**config.mk**
```make
export PLATFORM = asap7
export DESIGN_NAME = ltc2308_sample_ctrl_flat
export DESIGN_NICKNAME = d
export VERILOG_FILES = /design/src/rtl/ltc2308_sample_ctrl_if.sv /design/src/rtl/ltc2308_sample_ctrl.sv /design/src/flat_wrapper.sv
export SDC_FILE = /design/constraint.sdc
export NUM_CORES = 1
export LEC_CHECK = 0
export BUFFER_PORTS_ARGS = -buffer_cell BUFx4_ASAP7_75t_R
export CELL_PAD_IN_SITES_DETAIL_PLACEMENT = 2
export CELL_PAD_IN_SITES_GLOBAL_PLACEMENT = 2
export CORE_MARGIN = 0.75
export CORE_UTILIZATION = 39
export CORNER = WC
export CTS_CLUSTER_DIAMETER = 15
export DETAILED_ROUTE_END_ITERATION = 8
export PLACE_DENSITY = 0.85
export SETUP_SLACK_MARGIN = 20.0
export SLEW_MARGIN = 20
export SYNTH_ARGS = -nofsm -noshare
export SYNTH_HDL_FRONTEND = slang
export SYNTH_SLANG_ARGS = --single-unit
```
**constraint.sdc**
```tcl
# times in ps, capacitances in fF
create_clock -name clk -period 580 [get_ports clk]
set_input_delay 116 -clock clk [delete_from_list [all_inputs] [get_ports clk]]
set_output_delay 116 -clock clk [all_outputs]
set_load 5 [all_outputs]
```
**src/rtl/ltc2308_sample_ctrl_if.sv**
```systemverilog
// ltc2308_sample_ctrl_if: request, ADC pin and result signals of the LTC2308 sampler (ADC_SAMPLE_CNT_EN adds sample_cnt)
interface ltc2308_sample_ctrl_if;
    logic        start;
    logic        continuous;
    logic [2:0]  ch_sel;
    logic        adc_convst;
    logic        adc_sck;
    logic        adc_sdi;
    logic        adc_sdo;
    logic [11:0] data_out;
    logic [2:0]  data_ch;
    logic        data_valid;
    logic        busy;
`ifdef ADC_SAMPLE_CNT_EN
    logic [15:0] sample_cnt;
    modport slave (input start, continuous, ch_sel, adc_sdo,
                   output adc_convst, adc_sck, adc_sdi, data_out, data_ch, data_valid, busy, sample_cnt);
    modport master (output start, continuous, ch_sel, adc_sdo,
                    input adc_convst, adc_sck, adc_sdi, data_out, data_ch, data_valid, busy, sample_cnt);
`else
    modport slave (input start, continuous, ch_sel, adc_sdo,
                   output adc_convst, adc_sck, adc_sdi, data_out, data_ch, data_valid, busy);
    modport master (output start, continuous, ch_sel, adc_sdo,
                    input adc_convst, adc_sck, adc_sdi, data_out, data_ch, data_valid, busy);
`endif
endinterface

```
**src/rtl/ltc2308_sample_ctrl.sv**
```systemverilog
// ltc2308_sample_ctrl: LTC2308 convert/SPI sequencer with held result word; ADC_SAMPLE_CNT_EN adds sample_cnt
module ltc2308_sample_ctrl #(
    parameter int CLK_DIV     = 2,
    parameter int CONV_CYCLES = 80
) (
    input logic                  clk,
    input logic                  reset_n,
    ltc2308_sample_ctrl_if.slave bus
);
    typedef enum logic [1:0] {IDLE, CONV, XFER, DONE} state_t;

    state_t      state_q, state_d;
    logic [15:0] cnt_q, cnt_d;
    logic [3:0]  bit_q, bit_d;
    logic [5:0]  cfg_q, cfg_d;
    logic [2:0]  cur_ch_q, cur_ch_d, prev_ch_q, prev_ch_d, data_ch_q, data_ch_d;
    logic [11:0] shift_q, shift_d, data_out_q, data_out_d;
    logic        convst_q, convst_d, sck_q, sck_d, sdi_q, sdi_d;
    logic        valid_q, valid_d, busy_q, busy_d;
    logic        launch, conv_end, phase_end, last_fall;

    assign launch    = (state_q == IDLE && bus.start) || (state_q == DONE && bus.continuous);
    assign conv_end  = cnt_q == 16'(CONV_CYCLES - 1);
    assign phase_end = cnt_q == 16'(CLK_DIV - 1);
    assign last_fall = sck_q && phase_end && bit_q == 4'd11;

    // state register
    always_ff @(posedge clk)
        state_q <= !reset_n ? IDLE : state_d;

    // next-state: one pass through convert and transfer per request, chained while continuous
    always_comb begin
        state_d = state_q;
        case (state_q)
            IDLE:    state_d = bus.start ? CONV : IDLE;
            CONV:    state_d = conv_end ? XFER : CONV;
            XFER:    state_d = last_fall ? DONE : XFER;
            default: state_d = bus.continuous ? CONV : IDLE;
        endcase
    end

    // outputs and datapath: CONVST pulse, SCK phases, SDI/SDO shifting, result hand-off
    always_comb begin
        cnt_d      = cnt_q + 16'd1;
        bit_d      = bit_q;
        cfg_d      = cfg_q;
        cur_ch_d   = cur_ch_q;
        prev_ch_d  = prev_ch_q;
        data_ch_d  = data_ch_q;
        shift_d    = shift_q;
        data_out_d = data_out_q;
        convst_d   = convst_q;
        sck_d      = sck_q;
        sdi_d      = sdi_q;
        valid_d    = 1'b0;
        busy_d     = busy_q;
        case (state_q)
            CONV: begin
                if (cnt_q == 16'd1) convst_d = 1'b0;
                if (conv_end) begin
                    cnt_d = '0;
                    bit_d = '0;
                    sdi_d = cfg_q[5];
                end
            end
            XFER: if (phase_end) begin
                cnt_d = '0;
                sck_d = !sck_q;
                if (!sck_q) shift_d = {shift_q[10:0], bus.adc_sdo};
                else begin
                    sdi_d = cfg_q[4];
                    cfg_d = {cfg_q[4:0], 1'b0};
                    bit_d = bit_q + 4'd1;
                end
            end
            DONE: begin
                data_out_d = shift_q;
                data_ch_d  = prev_ch_q;
                prev_ch_d  = cur_ch_q;
                valid_d    = 1'b1;
                busy_d     = 1'b0;
            end
            default: ;
        endcase
        if (launch) begin
            cfg_d    = {1'b1, bus.ch_sel[0], bus.ch_sel[2], bus.ch_sel[1], 2'b10};
            cur_ch_d = bus.ch_sel;
            busy_d   = 1'b1;
            convst_d = 1'b1;
            cnt_d    = '0;
        end
    end

    // datapath registers; reset aborts any frame in flight
    always_ff @(posedge clk) begin
        if (!reset_n) begin
            cnt_q      <= '0;
            bit_q      <= '0;
            cfg_q      <= '0;
            cur_ch_q   <= '0;
            prev_ch_q  <= '0;
            data_ch_q  <= '0;
            shift_q    <= '0;
            data_out_q <= '0;
            convst_q   <= 1'b0;
            sck_q      <= 1'b0;
            sdi_q      <= 1'b0;
            valid_q    <= 1'b0;
            busy_q     <= 1'b0;
        end else begin
            cnt_q      <= cnt_d;
            bit_q      <= bit_d;
            cfg_q      <= cfg_d;
            cur_ch_q   <= cur_ch_d;
            prev_ch_q  <= prev_ch_d;
            data_ch_q  <= data_ch_d;
            shift_q    <= shift_d;
            data_out_q <= data_out_d;
            convst_q   <= convst_d;
            sck_q      <= sck_d;
            sdi_q      <= sdi_d;
            valid_q    <= valid_d;
            busy_q     <= busy_d;
        end
    end

    assign bus.adc_convst = convst_q;
    assign bus.adc_sck    = sck_q;
    assign bus.adc_sdi    = sdi_q;
    assign bus.data_out   = data_out_q;
    assign bus.data_ch    = data_ch_q;
    assign bus.data_valid = valid_q;
    assign bus.busy       = busy_q;

`ifdef ADC_SAMPLE_CNT_EN
    logic [15:0] sample_cnt_q, sample_cnt_d;

    // count delivered results, wrapping at 16 bits
    always_comb
        sample_cnt_d = valid_d ? sample_cnt_q + 16'd1 : sample_cnt_q;

    // sample counter register
    always_ff @(posedge clk)
        sample_cnt_q <= !reset_n ? 16'd0 : sample_cnt_d;

    assign bus.sample_cnt = sample_cnt_q;
`endif
endmodule

```
**src/flat_wrapper.sv**
```systemverilog
// flat-port wrapper written by rule: the top's interface ports become plain ports
module ltc2308_sample_ctrl_flat 
#(
    parameter int CLK_DIV     = 2,
    parameter int CONV_CYCLES = 80
)
  (clk, reset_n, bus_start, bus_continuous, bus_ch_sel, bus_adc_sdo, bus_adc_convst, bus_adc_sck, bus_adc_sdi, bus_data_out, bus_data_ch, bus_data_valid, bus_busy);
  ltc2308_sample_ctrl_if bus_i ();
  input logic clk;
  input logic reset_n;
  input wire logic [$bits(bus_i.start)-1:0] bus_start;
  input wire logic [$bits(bus_i.continuous)-1:0] bus_continuous;
  input wire logic [$bits(bus_i.ch_sel)-1:0] bus_ch_sel;
  input wire logic [$bits(bus_i.adc_sdo)-1:0] bus_adc_sdo;
  output wire logic [$bits(bus_i.adc_convst)-1:0] bus_adc_convst;
  output wire logic [$bits(bus_i.adc_sck)-1:0] bus_adc_sck;
  output wire logic [$bits(bus_i.adc_sdi)-1:0] bus_adc_sdi;
  output wire logic [$bits(bus_i.data_out)-1:0] bus_data_out;
  output wire logic [$bits(bus_i.data_ch)-1:0] bus_data_ch;
  output wire logic [$bits(bus_i.data_valid)-1:0] bus_data_valid;
  output wire logic [$bits(bus_i.busy)-1:0] bus_busy;
  assign bus_i.start = bus_start;
  assign bus_i.continuous = bus_continuous;
  assign bus_i.ch_sel = bus_ch_sel;
  assign bus_i.adc_sdo = bus_adc_sdo;
  assign bus_adc_convst = bus_i.adc_convst;
  assign bus_adc_sck = bus_i.adc_sck;
  assign bus_adc_sdi = bus_i.adc_sdi;
  assign bus_data_out = bus_i.data_out;
  assign bus_data_ch = bus_i.data_ch;
  assign bus_data_valid = bus_i.data_valid;
  assign bus_busy = bus_i.busy;
  ltc2308_sample_ctrl #(.CLK_DIV(CLK_DIV), .CONV_CYCLES(CONV_CYCLES)) u_core (.clk(clk), .reset_n(reset_n), .bus(bus_i));
endmodule
```
==> metrics.yaml, run 1 <==
drt-initial-drc-count: 68
ys_seq_elements: 65
fmax_mhz: 2050
place_congestion: 0.512
layout_commonest_cell: "DFFHQNx1"
crit_path_start_kind: "register"
vias_per_cell: 6.27
min_from: "bus_adc_sdo"
synth_seq_area_share_pct: 45.5
highest_layer: "M5"
holdPathEnd: "u_core.shift_q[0]"
r2r-end: "u_core.shift_q[11]"
grt.overflow.total: 0
layout.nets: 334
slew_viol_final: 0
ant_nets: 0
arrival_ps: 563
ir_drop_v: 0.00203
port_buffers: 27
grt_max_degree: 38
antennaDiodeCount: 0
h-tree-depth: 3
slew_headroom_pct: 52.1
hold_path_class: "in -> reg"
die_height_um: 11.8
worstPathRequired_ps: 655
yosysTopAreaCell: "DFFHQNx1"
p_leak_nw: 641
slowest_stage: "DFFHQNx1"
fill_cells: 632
crit_chain: "AND4x1 > NAND3x1 > OR5x1 > BUFx2 > NAND2x1 > OA211x2"
drive_gt1_share_pct: 31.4
yosys_warnings: 1
dpl.hpwl_um: 523
min_path_cells: 2
crit_fanout: 24
critPathTopFamily: "simple AND/OR/NAND/NOR gates"
r2r_setup_slack_ps: 92
syn-cell-area_um2: 41.7
die_area_um2: 140
finClkSkew_ps: 9.30
ys_types: 27
start_util_pct: 39.4
reg2reg_depth: 6
die_x_um: 11.8
grt_pass1_wl_mm: 1.19
synth_top_area_share_pct: 45.5
critPathBufInv: 1
grtUsageTotal_pct: 6.70
root_buffer: "BUFx2"
crit_type: "reg -> reg"
cts_tree: "built"
hold_violations: 0
synthesis.nets: 321
dr_total_vias: 2552
synth_area_leaders: "DFFHQNx1, OAI22x1, NAND2x1"
core.rowCount: 38
m2_length_um: 280
end_kind: "register"
cts_made_buffers: 9
min_period_over_period_pct: 84.2
synthCells: 313
critical_path_depth: 6
crit_path_max_incr_delay_ps: 117
drc_errors: 0
layout_min_cycle_time_ps: 488
p_per_area_mw_per_mm2: 4500
grt_pass1_vias: 2647
layout_common_cells: "DFFHQNx1, INVx1, NAND2x1"
dp_slack_ps: 102
clockBufferDepth: 2
rsz0062_at_grt: "false"
syn_area_per_cell_um2: 0.133
core_um2: 106
run_status: "completed"
tightestPinTransition_ps: 153
finalWorstSetupSlack_ps: 91.6
syn2layout_area_growth_pct: 11.5
setup_violations: 0
drt_first_pass_iters: 2
max_cap_violations: 0
routed_wl_um: 707
post_cts_resized: 0
wl_per_cell_um: 1.74
wl_m4_um: 46
tns_ps: 0
ioPinCount: 28
dr_wl_m3_um: 364
post-cts-setup-buffers: 0
reg2reg_from: "u_core.cnt_q[8]"
path_clk_slew_ps: 56
cts.sinks: 65
insertion_delay_ps: 98
holdBufCountCts: 0
report_power, final:
part	internal (mW)	switching, mW
logic	0.00551	0.00597
registers	0.106	0.00181
clock network	0.0497	0.0396
total	0.161	0.0474
synth_stat cells (all sizes together):
master / number
AND2: 17
AND3: 21
AND4: 4
AND5: 1
AO21: 11
AO221: 1
AOI21: 3
AOI211: 1
BUF: 29
DFFHQN: 65
INV: 44
NAND2: 28
NAND3: 1
NOR2: 6
OA21: 9
OA211: 21
OAI21: 4
OAI22: 18
OR2: 6
OR3: 10
OR4: 5
OR5: 4
XOR2: 4
cell families after synthesis:
| family | synth area share, % |
|---|---|
| and+or+nand+nor | 22.6 |
| xor gates and xnor gates | 1.54 |
| DFF | 45.5 |
| buffers and inverters | 10.9 |
| AOI/OAI and AO/OA | 19.4 |
registers in the layout, indices dropped and copies added, names as in the netlist:
signal                 flops
u_core.bus.adc_sdi         1
u_core.bit_q               4
u_core.prev_ch_q           3
u_core.cfg_q               5
u_core.bus.data_ch         3
u_core.bus.adc_sck         1
u_core.shift_q            12
u_core.bus.data_valid      1
u_core.cnt_q              16
u_core.cur_ch_q            3
u_core.bus.data_out       12
u_core.bus.adc_convst      1
u_core.state_q             2
u_core.bus.busy            1
metal layers:
metal / vias up / global-route usage (%)
M1: 1070 / -
M2: 1386 / 13.6
M3: 75 / 14.2
M4: 21 / 2.73
M5: 0 / 2.08
M6: 0 / 0
M7: - / 0
stage by stage:
| step | power [mW] | instances | cell area, µm² | utilization, % | hold WS [ps] |
|---|---|---|---|---|---|
| floorplan | 0.122 | 313 | 41.7 | - | 75.3 |
| CTS | 0.210 | 407 | 46.4 | 43.9 | 66.0 |
| global route | 0.215 | 407 | 46.4 | 43.9 | 56.5 |
| finish | 0.209 | 407 | 46.4 | 43.9 | 70.0 |
| global placement | 0.124 | 391 | 44.3 | 41.9 | 77.3 |
| detailed placement | 0.124 | 391 | 44.3 | 41.9 | 78.2 |
final cells by class:
| cell class | instances | area, µm² | share of cell area [%] |
|---|---|---|---|
| tap | 76 | 2.22 | 4.77 |
| clock buffer | 13 | 1.85 | 3.99 |
| sequential | 65 | 19.0 | 40.8 |
| multi-input combinational | 175 | 18.2 | 39.1 |
| clock inverter | 3 | 0.277 | 0.597 |
| timing repair buffer | 31 | 3.06 | 6.59 |
| inverter | 44 | 1.92 | 4.14 |
how the worst max path moves through the flow:
stage | startpoint | endpoint
floorplan | u_core.cnt_q[3] | u_core.cnt_q[15]
global placement | u_core.cnt_q[0] | u_core.cnt_q[15]
detailed placement | u_core.cnt_q[8] | u_core.shift_q[11]
CTS | u_core.cnt_q[0] | u_core.cnt_q[15]
global route | u_core.cnt_q[8] | u_core.shift_q[4]
finish | u_core.cnt_q[8] | u_core.shift_q[11]
(Power assumes the default switching activity.)
==> run 2: changes to the inputs <==
--- a/config.mk
+++ b/config.mk
@@ -9,11 +9,11 @@
 export CELL_PAD_IN_SITES_DETAIL_PLACEMENT = 2
 export CELL_PAD_IN_SITES_GLOBAL_PLACEMENT = 2
 export CORE_MARGIN = 0.75
-export CORE_UTILIZATION = 39
+export CORE_UTILIZATION = 36
 export CORNER = WC
 export CTS_CLUSTER_DIAMETER = 15
 export DETAILED_ROUTE_END_ITERATION = 8
-export PLACE_DENSITY = 0.85
+export PLACE_DENSITY = 0.83
 export SETUP_SLACK_MARGIN = 20.0
 export SLEW_MARGIN = 20
 export SYNTH_ARGS = -nofsm -noshare
==> constraint.sdc (replaced) <==
# times in ps, capacitances in fF
create_clock -name clk -period 430 [get_ports clk]
set_input_delay 86 -clock clk [delete_from_list [all_inputs] [get_ports clk]]
set_output_delay 86 -clock clk [all_outputs]
set_load 5 [all_outputs]
==> run 2 against run 1 <==
Sequential share of layout area decreased by 2.4 points. Global-route usage rose by 0.11 points. Fmax increased by 14%. Combinational power rose by 57%. Via count grew 6.8%. Wire length up 11%. Register-to-register slack worse by 92 ps. Largest power group unchanged.
==> metrics.yaml, run 2 (same netlist as run 1, synthesis figures left out) <==
run_status: "completed"
die_height_um: 12.3  # +3.6%
grt_pass1_vias: 2846  # +7.5%
switchingPower_mw: 0.0617  # +30%
ioPinCount: 28  # unchanged
crit_path_max_incr_delay_ps: 93  # -24 ps
cts_tree: "built"
seqPwrFrac_pct: 54.9  # +3.4 points
reg2reg_depth: 7  # +1
r2r-end: "u_core.shift_q[2]"
reg2reg_from: "u_core.cnt_q[6]"
layout_commonest_cell: "DFFHQNx1"
routed_wl_um: 783  # +11%
root_buffer: "BUFx4"
p_per_area_mw_per_mm2: 5350  # +19%
drt_first_pass_iters: 4  # +2
hold_violations: 0  # unchanged
crit_chain: "BUFx3 > AND4x1 > NAND2x1 > OR5x1 > BUFx10 > NAND2x1 > OA211x2"
vias_per_cell: 6.19  # -1.2%
critical_path.most_common_cell: "NAND2x1"
r2r_setup_slack_ps: 0.06  # -92 ps
layout.nets: 365  # +9.3%
drc_errors: 0  # unchanged
clockBufferDepth: 2  # unchanged
dp_slack_ps: -1.03  # -103 ps
dr_total_vias: 2725  # +6.8%
min_path_cells: 2  # unchanged
final_core_util_pct: 43.6  # -0.32 points
grtUsageTotal_pct: 6.81  # +0.11 points
intPower_mw: 0.201  # +25%
start_util_pct: 36.8  # -2.6 points
ant_nets: 0  # unchanged
holdBufCountCts: 0  # unchanged
crit_type: "reg -> reg"
slew_headroom_pct: 66.6  # +15 points
holdPathEnd: "u_core.cur_ch_q[2]"
fmax_mhz: 2330  # +14%
insertion_delay_ps: 92  # -7 ps
worstPathRequired_ps: 501  # -154 ps
cts.sinks: 65  # unchanged
ir_drop_v: 0.00259  # +27%
end_kind: "register"
grt.overflow.total: 0  # unchanged
cts_made_buffers: 9  # unchanged
setup_violations: 0  # unchanged
syn2layout_area_growth_pct: 18.3
fin_area_um2: 49.3  # +6.2%
min_from: "bus_ch_sel[2]"
arrival_ps: 501  # -62 ps
hold_path_class: "in -> reg"
core_um2: 113  # +6.9%
pwr-share-clk_pct: 38.0  # -4.8 points
place_congestion: 0.532  # +3.7%
die_x_um: 12.3  # +3.6%
power_frac_comb_pct: 7.1  # +1.4 points
holdWs_ps: 53.3  # -16.7 ps
path_clk_slew_ps: 35  # -22 ps
drt-initial-drc-count: 55  # -19%
postPlaceCellArea_um2: 46.3  # +4.5%
max_cap_violations: 0  # unchanged
finClkSkew_ps: 6.44  # -2.86 ps
slew_viol_final: 0  # unchanged
rsz0062_at_grt: "true"
min_period_over_period_pct: 100  # +16 points
antennaDiodeCount: 0  # unchanged
grt_max_degree: 38  # unchanged
p_leak_nw: 710  # +11%
finalWorstSetupSlack_ps: 0.0638  # -91.6 ps
tightestPinTransition_ps: 107  # -46.6 ps
regMostFlops: "u_core.cnt_q"
largest_reg_flops: 16  # unchanged
swShare_pct: 23.4  # +0.71 points
dpl.hpwl_um: 535  # +2.4%
layout_min_cycle_time_ps: 430  # -58.4 ps
drive_gt1_share_pct: 40.3  # +8.9 points
slowest_stage: "OR5x1"
core.rowCount: 39  # +2.6%
grt_pass1_wl_mm: 1.32  # +11%
die_area_um2: 150  # +7.3%
layout_common_cells: "DFFHQNx1, INVx1, BUFx4"
crit_path_start_kind: "register"
h-tree-depth: 3  # unchanged
port_buffers: 27  # unchanged
wl_per_cell_um: 1.78  # +2.4%
crit_fanout: 6  # -75%
==> run 2: how the worst max path moves through the flow <==
stage	start	to	slack (ps)	cells after the start
4_1_cts	u_core.cnt_q[4]	u_core.shift_q[2]	3	6
3_5_place_dp	u_core.cnt_q[6]	u_core.shift_q[2]	-1	7
3_3_place_gp	u_core.cnt_q[6]	u_core.shift_q[3]	8	7
5_1_grt	u_core.cnt_q[6]	u_core.shift_q[9]	-14	7
6_report	u_core.cnt_q[6]	u_core.shift_q[2]	0.06	7
2_1_floorplan	u_core.cnt_q[0]	u_core.cnt_q[15]	-27	5
==> run 2: area by class of cell <==
type,count,area [µm²]
fill,673,63.9
sequential,65,19.0
multi-input combinational,175,18.7
timing repair buffer,62,5.74
tap,78,2.27
inverter,44,1.92
clock buffer,12,1.40
clock inverter,4,0.292
==> run 2: stage by stage <==
step	power, mW	TNS (ps)	std cells
6_report	0.264	0	440
5_1_grt	0.271	-137	440
4_1_cts	0.266	0	438
3_5_place_dp	0.168	-1.94	411
3_3_place_gp	0.168	0	411
2_1_floorplan	0.165	-137	313
==> run 2: per-layer routing <==
| metal | routed length, µm | part of all wire (%) | vias to the layer above | GRT usage (%) |
|---|---|---|---|---|
| M7 | 0 | 0 | - | 0 |
| M6 | 0 | 0 | 0 | 0 |
| M1 | - | - | 1132 | - |
| M5 | 20 | 2.6 | 0 | 2.55 |
| M4 | 41 | 5.2 | 24 | 2.41 |
| M3 | 393 | 50 | 75 | 13.5 |
| M2 | 327 | 42 | 1494 | 14.8 |
==> run 2: power groups by stage <==
stage | clock (mW) | sequential (mW) | combinational (mW)
3_3_place_gp | 0 | 0.150 | 0.0179
4_1_cts | 0.102 | 0.145 | 0.0186
5_1_grt | 0.107 | 0.145 | 0.0197
3_5_place_dp | 0 | 0.150 | 0.0181
6_report | 0.100 | 0.145 | 0.0187
2_1_floorplan | 0 | 0.150 | 0.0141
==> run 2: what timing repair did <==
item,4_1_cts,5_1_grt
gates cloned,2,0
gates resized for setup,7,5
setup buffers,9,2
pin swaps,11,13
endpoints found under the setup margin,20,24
==> run 2: worst max-delay path, delay by kind of cell (launching register included) <==
| family | cells | cell delay, ps |
|---|---|---|
| simple gates | 4 | 184 |
| flops | 1 | 92 |
| buf+inv | 2 | 90 |
| compound gates | 1 | 42 |
==> run 3: changes to the inputs <==
--- a/config.mk
+++ b/config.mk
@@ -14,7 +14,7 @@
 export CTS_CLUSTER_DIAMETER = 15
 export DETAILED_ROUTE_END_ITERATION = 8
 export PLACE_DENSITY = 0.83
-export SETUP_SLACK_MARGIN = 20.0
+export SETUP_SLACK_MARGIN = 40.0
 export SLEW_MARGIN = 20
 export SYNTH_ARGS = -nofsm -noshare
 export SYNTH_HDL_FRONTEND = slang
==> run 3 against run 2 <==
Power grew 2.9%. Combinational power hardly changed. Sequential power barely moved. Fmax rose by 3.0%. Final cell count rose by 0.68%. First-iteration DRC count fell by 7.3%. Sequential share of layout area fell by 0.41 points. Critical path type unchanged. Critical endpoint is now u_core.shift_q[3]. Largest cell class unchanged.
==> metrics.yaml, run 3 (same netlist as run 1, synthesis figures left out) <==
run_status: "completed"
drc_errors: 0  # unchanged
dr_total_vias: 2745  # +0.73%
p_per_area_mw_per_mm2: 5440  # +1.8%
swShare_pct: 24.4  # +0.95 points
regMostFlops: "u_core.cnt_q"
holdBufCountCts: 0  # unchanged
max_cap_violations: 0  # unchanged
insertion_delay_ps: 92  # about the same
cts_tree: "built"
hold_path_class: "in -> reg"
finalPower_mw: 0.271  # +2.9%
arrival_ps: 489  # -12 ps
seqPwrFrac_pct: 53.3  # -1.6 points
start_util_pct: 36.8  # unchanged
vias_per_cell: 6.20  # about the same
grtUsageTotal_pct: 6.81  # about the same
seqCellArea_um2: 19.0  # unchanged
drt_first_pass_iters: 4  # unchanged
layout_commonest_cell: "DFFHQNx1"
ir_drop_v: 0.00262  # +1.4%
wl_per_cell_um: 1.79  # +0.34%
grt_pass1_vias: 2871  # +0.88%
setup_violations: 0  # unchanged
antennaDiodeCount: 0  # unchanged
core.rowCount: 39  # unchanged
reg2reg_from: "u_core.cnt_q[6]"
root_buffer: "BUFx4"
die_area_um2: 150  # unchanged
layout.nets: 368  # +0.82%
fmax_mhz: 2400  # +3.0%
postPlaceCellArea_um2: 46.3  # unchanged
cts.sinks: 65  # unchanged
intPower_mw: 0.204  # +1.6%
layout_min_cycle_time_ps: 417  # -12.7 ps
grt.overflow.total: 0  # unchanged
crit_type: "reg -> reg"
drive_gt1_share_pct: 41.4  # +1.0 points
worstPathRequired_ps: 502  # about the same
die_x_um: 12.3  # unchanged
end_kind: "register"
routed_wl_um: 791  # +1.0%
pwr-share-clk_pct: 39.7  # +1.7 points
critical_path.most_common_cell: "NAND2x1"
largest_reg_flops: 16  # unchanged
crit_chain: "AND4x1 > NAND2x1 > OR5x1 > BUFx10 > NAND2x1 > OA211x2"
cts_made_buffers: 9  # unchanged
switchingPower_mw: 0.0660  # +7.0%
port_buffers: 27  # unchanged
crit_path_start_kind: "register"
drt-initial-drc-count: 51  # -7.3%
core_um2: 113  # unchanged
min_from: "bus_adc_sdo"
clockBufferDepth: 2  # unchanged
rsz0062_at_grt: "true"
place_congestion: 0.540  # +1.7%
path_clk_slew_ps: 36  # about the same
slew_headroom_pct: 66.1  # -0.55 points
tightestPinTransition_ps: 108  # +1.76 ps
final_core_util_pct: 44.0  # +0.46 points
grt_pass1_wl_mm: 1.31  # -0.98%
power_frac_comb_pct: 7.0  # about the same
dpl.hpwl_um: 545  # +1.8%
p_leak_nw: 726  # +2.2%
slew_viol_final: 0  # unchanged
die_height_um: 12.3  # unchanged
min_period_over_period_pct: 97.0  # -3.0 points
crit_fanout: 6  # unchanged
crit_path_max_incr_delay_ps: 97  # +4 ps
slowest_stage: "DFFHQNx1"
ioPinCount: 28  # unchanged
layout_common_cells: "DFFHQNx1, INVx1, BUFx4"
syn2layout_area_growth_pct: 19.6
crit_start: "u_core.cnt_q[6]"
multi_input_area_um2: 18.8  # +0.62%
fin_area_um2: 49.8  # +1.1%
grt_max_degree: 38  # unchanged
hold_violations: 0  # unchanged
h-tree-depth: 3  # unchanged
finClkSkew_ps: 6.60  # +0.167 ps
fill_cells: 694  # +3.1%
ant_nets: 0  # unchanged
[run 3: changes by cell type in the layout (fill, tap and decap cells not counted), moves of 2 or more]
cell | before | now
INVx3 | 4 | 1
BUFx3 | 4 | 7
NAND2x1 | 19 | 17
NAND2x2 | 9 | 11
INVx5 | 0 | 2
[run 3: critical path, delay by kind of cell (launching register included)]
| kind | cells | cell delay [ps] |
|---|---|---|
| AND/OR/NAND/NOR | 4 | 200 |
| AO/OA/AOI/OAI | 1 | 41 |
| buffers and inverters | 1 | 56 |
| flip-flops | 1 | 97 |
[run 3: path summary, 6_finish.rpt]
check | to | slack, ps | cells after the start
worst max-delay path | u_core.shift_q[3] | 13 | 6
worst min-delay path | u_core.shift_q[0] | 53 | 2
worst max register to register | u_core.shift_q[3] | 13 | 6
worst min register to register | u_core.prev_ch_q[0] | 76 | 1
[run 3: area by class of cell]
type | instances | share of cell area (%)
clock buffer | 12 | 2.90
clock inverter | 4 | 0.790
inverter | 44 | 3.86
multi-input combinational | 175 | 37.8
sequential | 65 | 38.0
tap | 78 | 4.57
timing repair buffer | 65 | 12.1
[run 3: what timing repair did]
| action | in CTS | in global routing |
|---|---|---|
| setup buffers | 9 | 5 |
| cloned | 2 | 0 |
| gates resized for setup | 11 | 4 |
| endpoints found under the setup margin | 29 | 30 |
| pin swaps | 5 | 12 |
[run 3: metal layers]
metal / GRT usage [%] / wire length (µm) / up-vias
M7: 0 / 0 / -
M6: 0 / 0 / 0
M5: 1.94 / 15 / 0
M4: 2.70 / 33 / 22
M3: 14.4 / 407 / 57
M2: 14.1 / 334 / 1528
M1: - / - / 1138
[run 3: per-stage QoR]
| step | TNS, ps | hold slack [ps] | setup slack, ps | std cells |
|---|---|---|---|---|
| floorplan | -137 | 75.4 | -26.4 | 313 |
| global placement | 0 | 77.4 | 12.9 | 411 |
| detailed placement | 0 | 78.0 | 4.86 | 411 |
| CTS | 0 | 50.8 | 17.8 | 438 |
| global route | 0 | 46.7 | 4.47 | 443 |
| finish | 0 | 53.3 | 12.8 | 443 |
[run 3: power by group through the flow]
stage	combinational, mW	sequential [mW]	clock, mW
6_report	0.0189	0.145	0.108
5_1_grt	0.0199	0.145	0.114
4_1_cts	0.0188	0.145	0.109
3_5_place_dp	0.0182	0.150	0
3_3_place_gp	0.0180	0.150	0
2_1_floorplan	0.0141	0.150	0
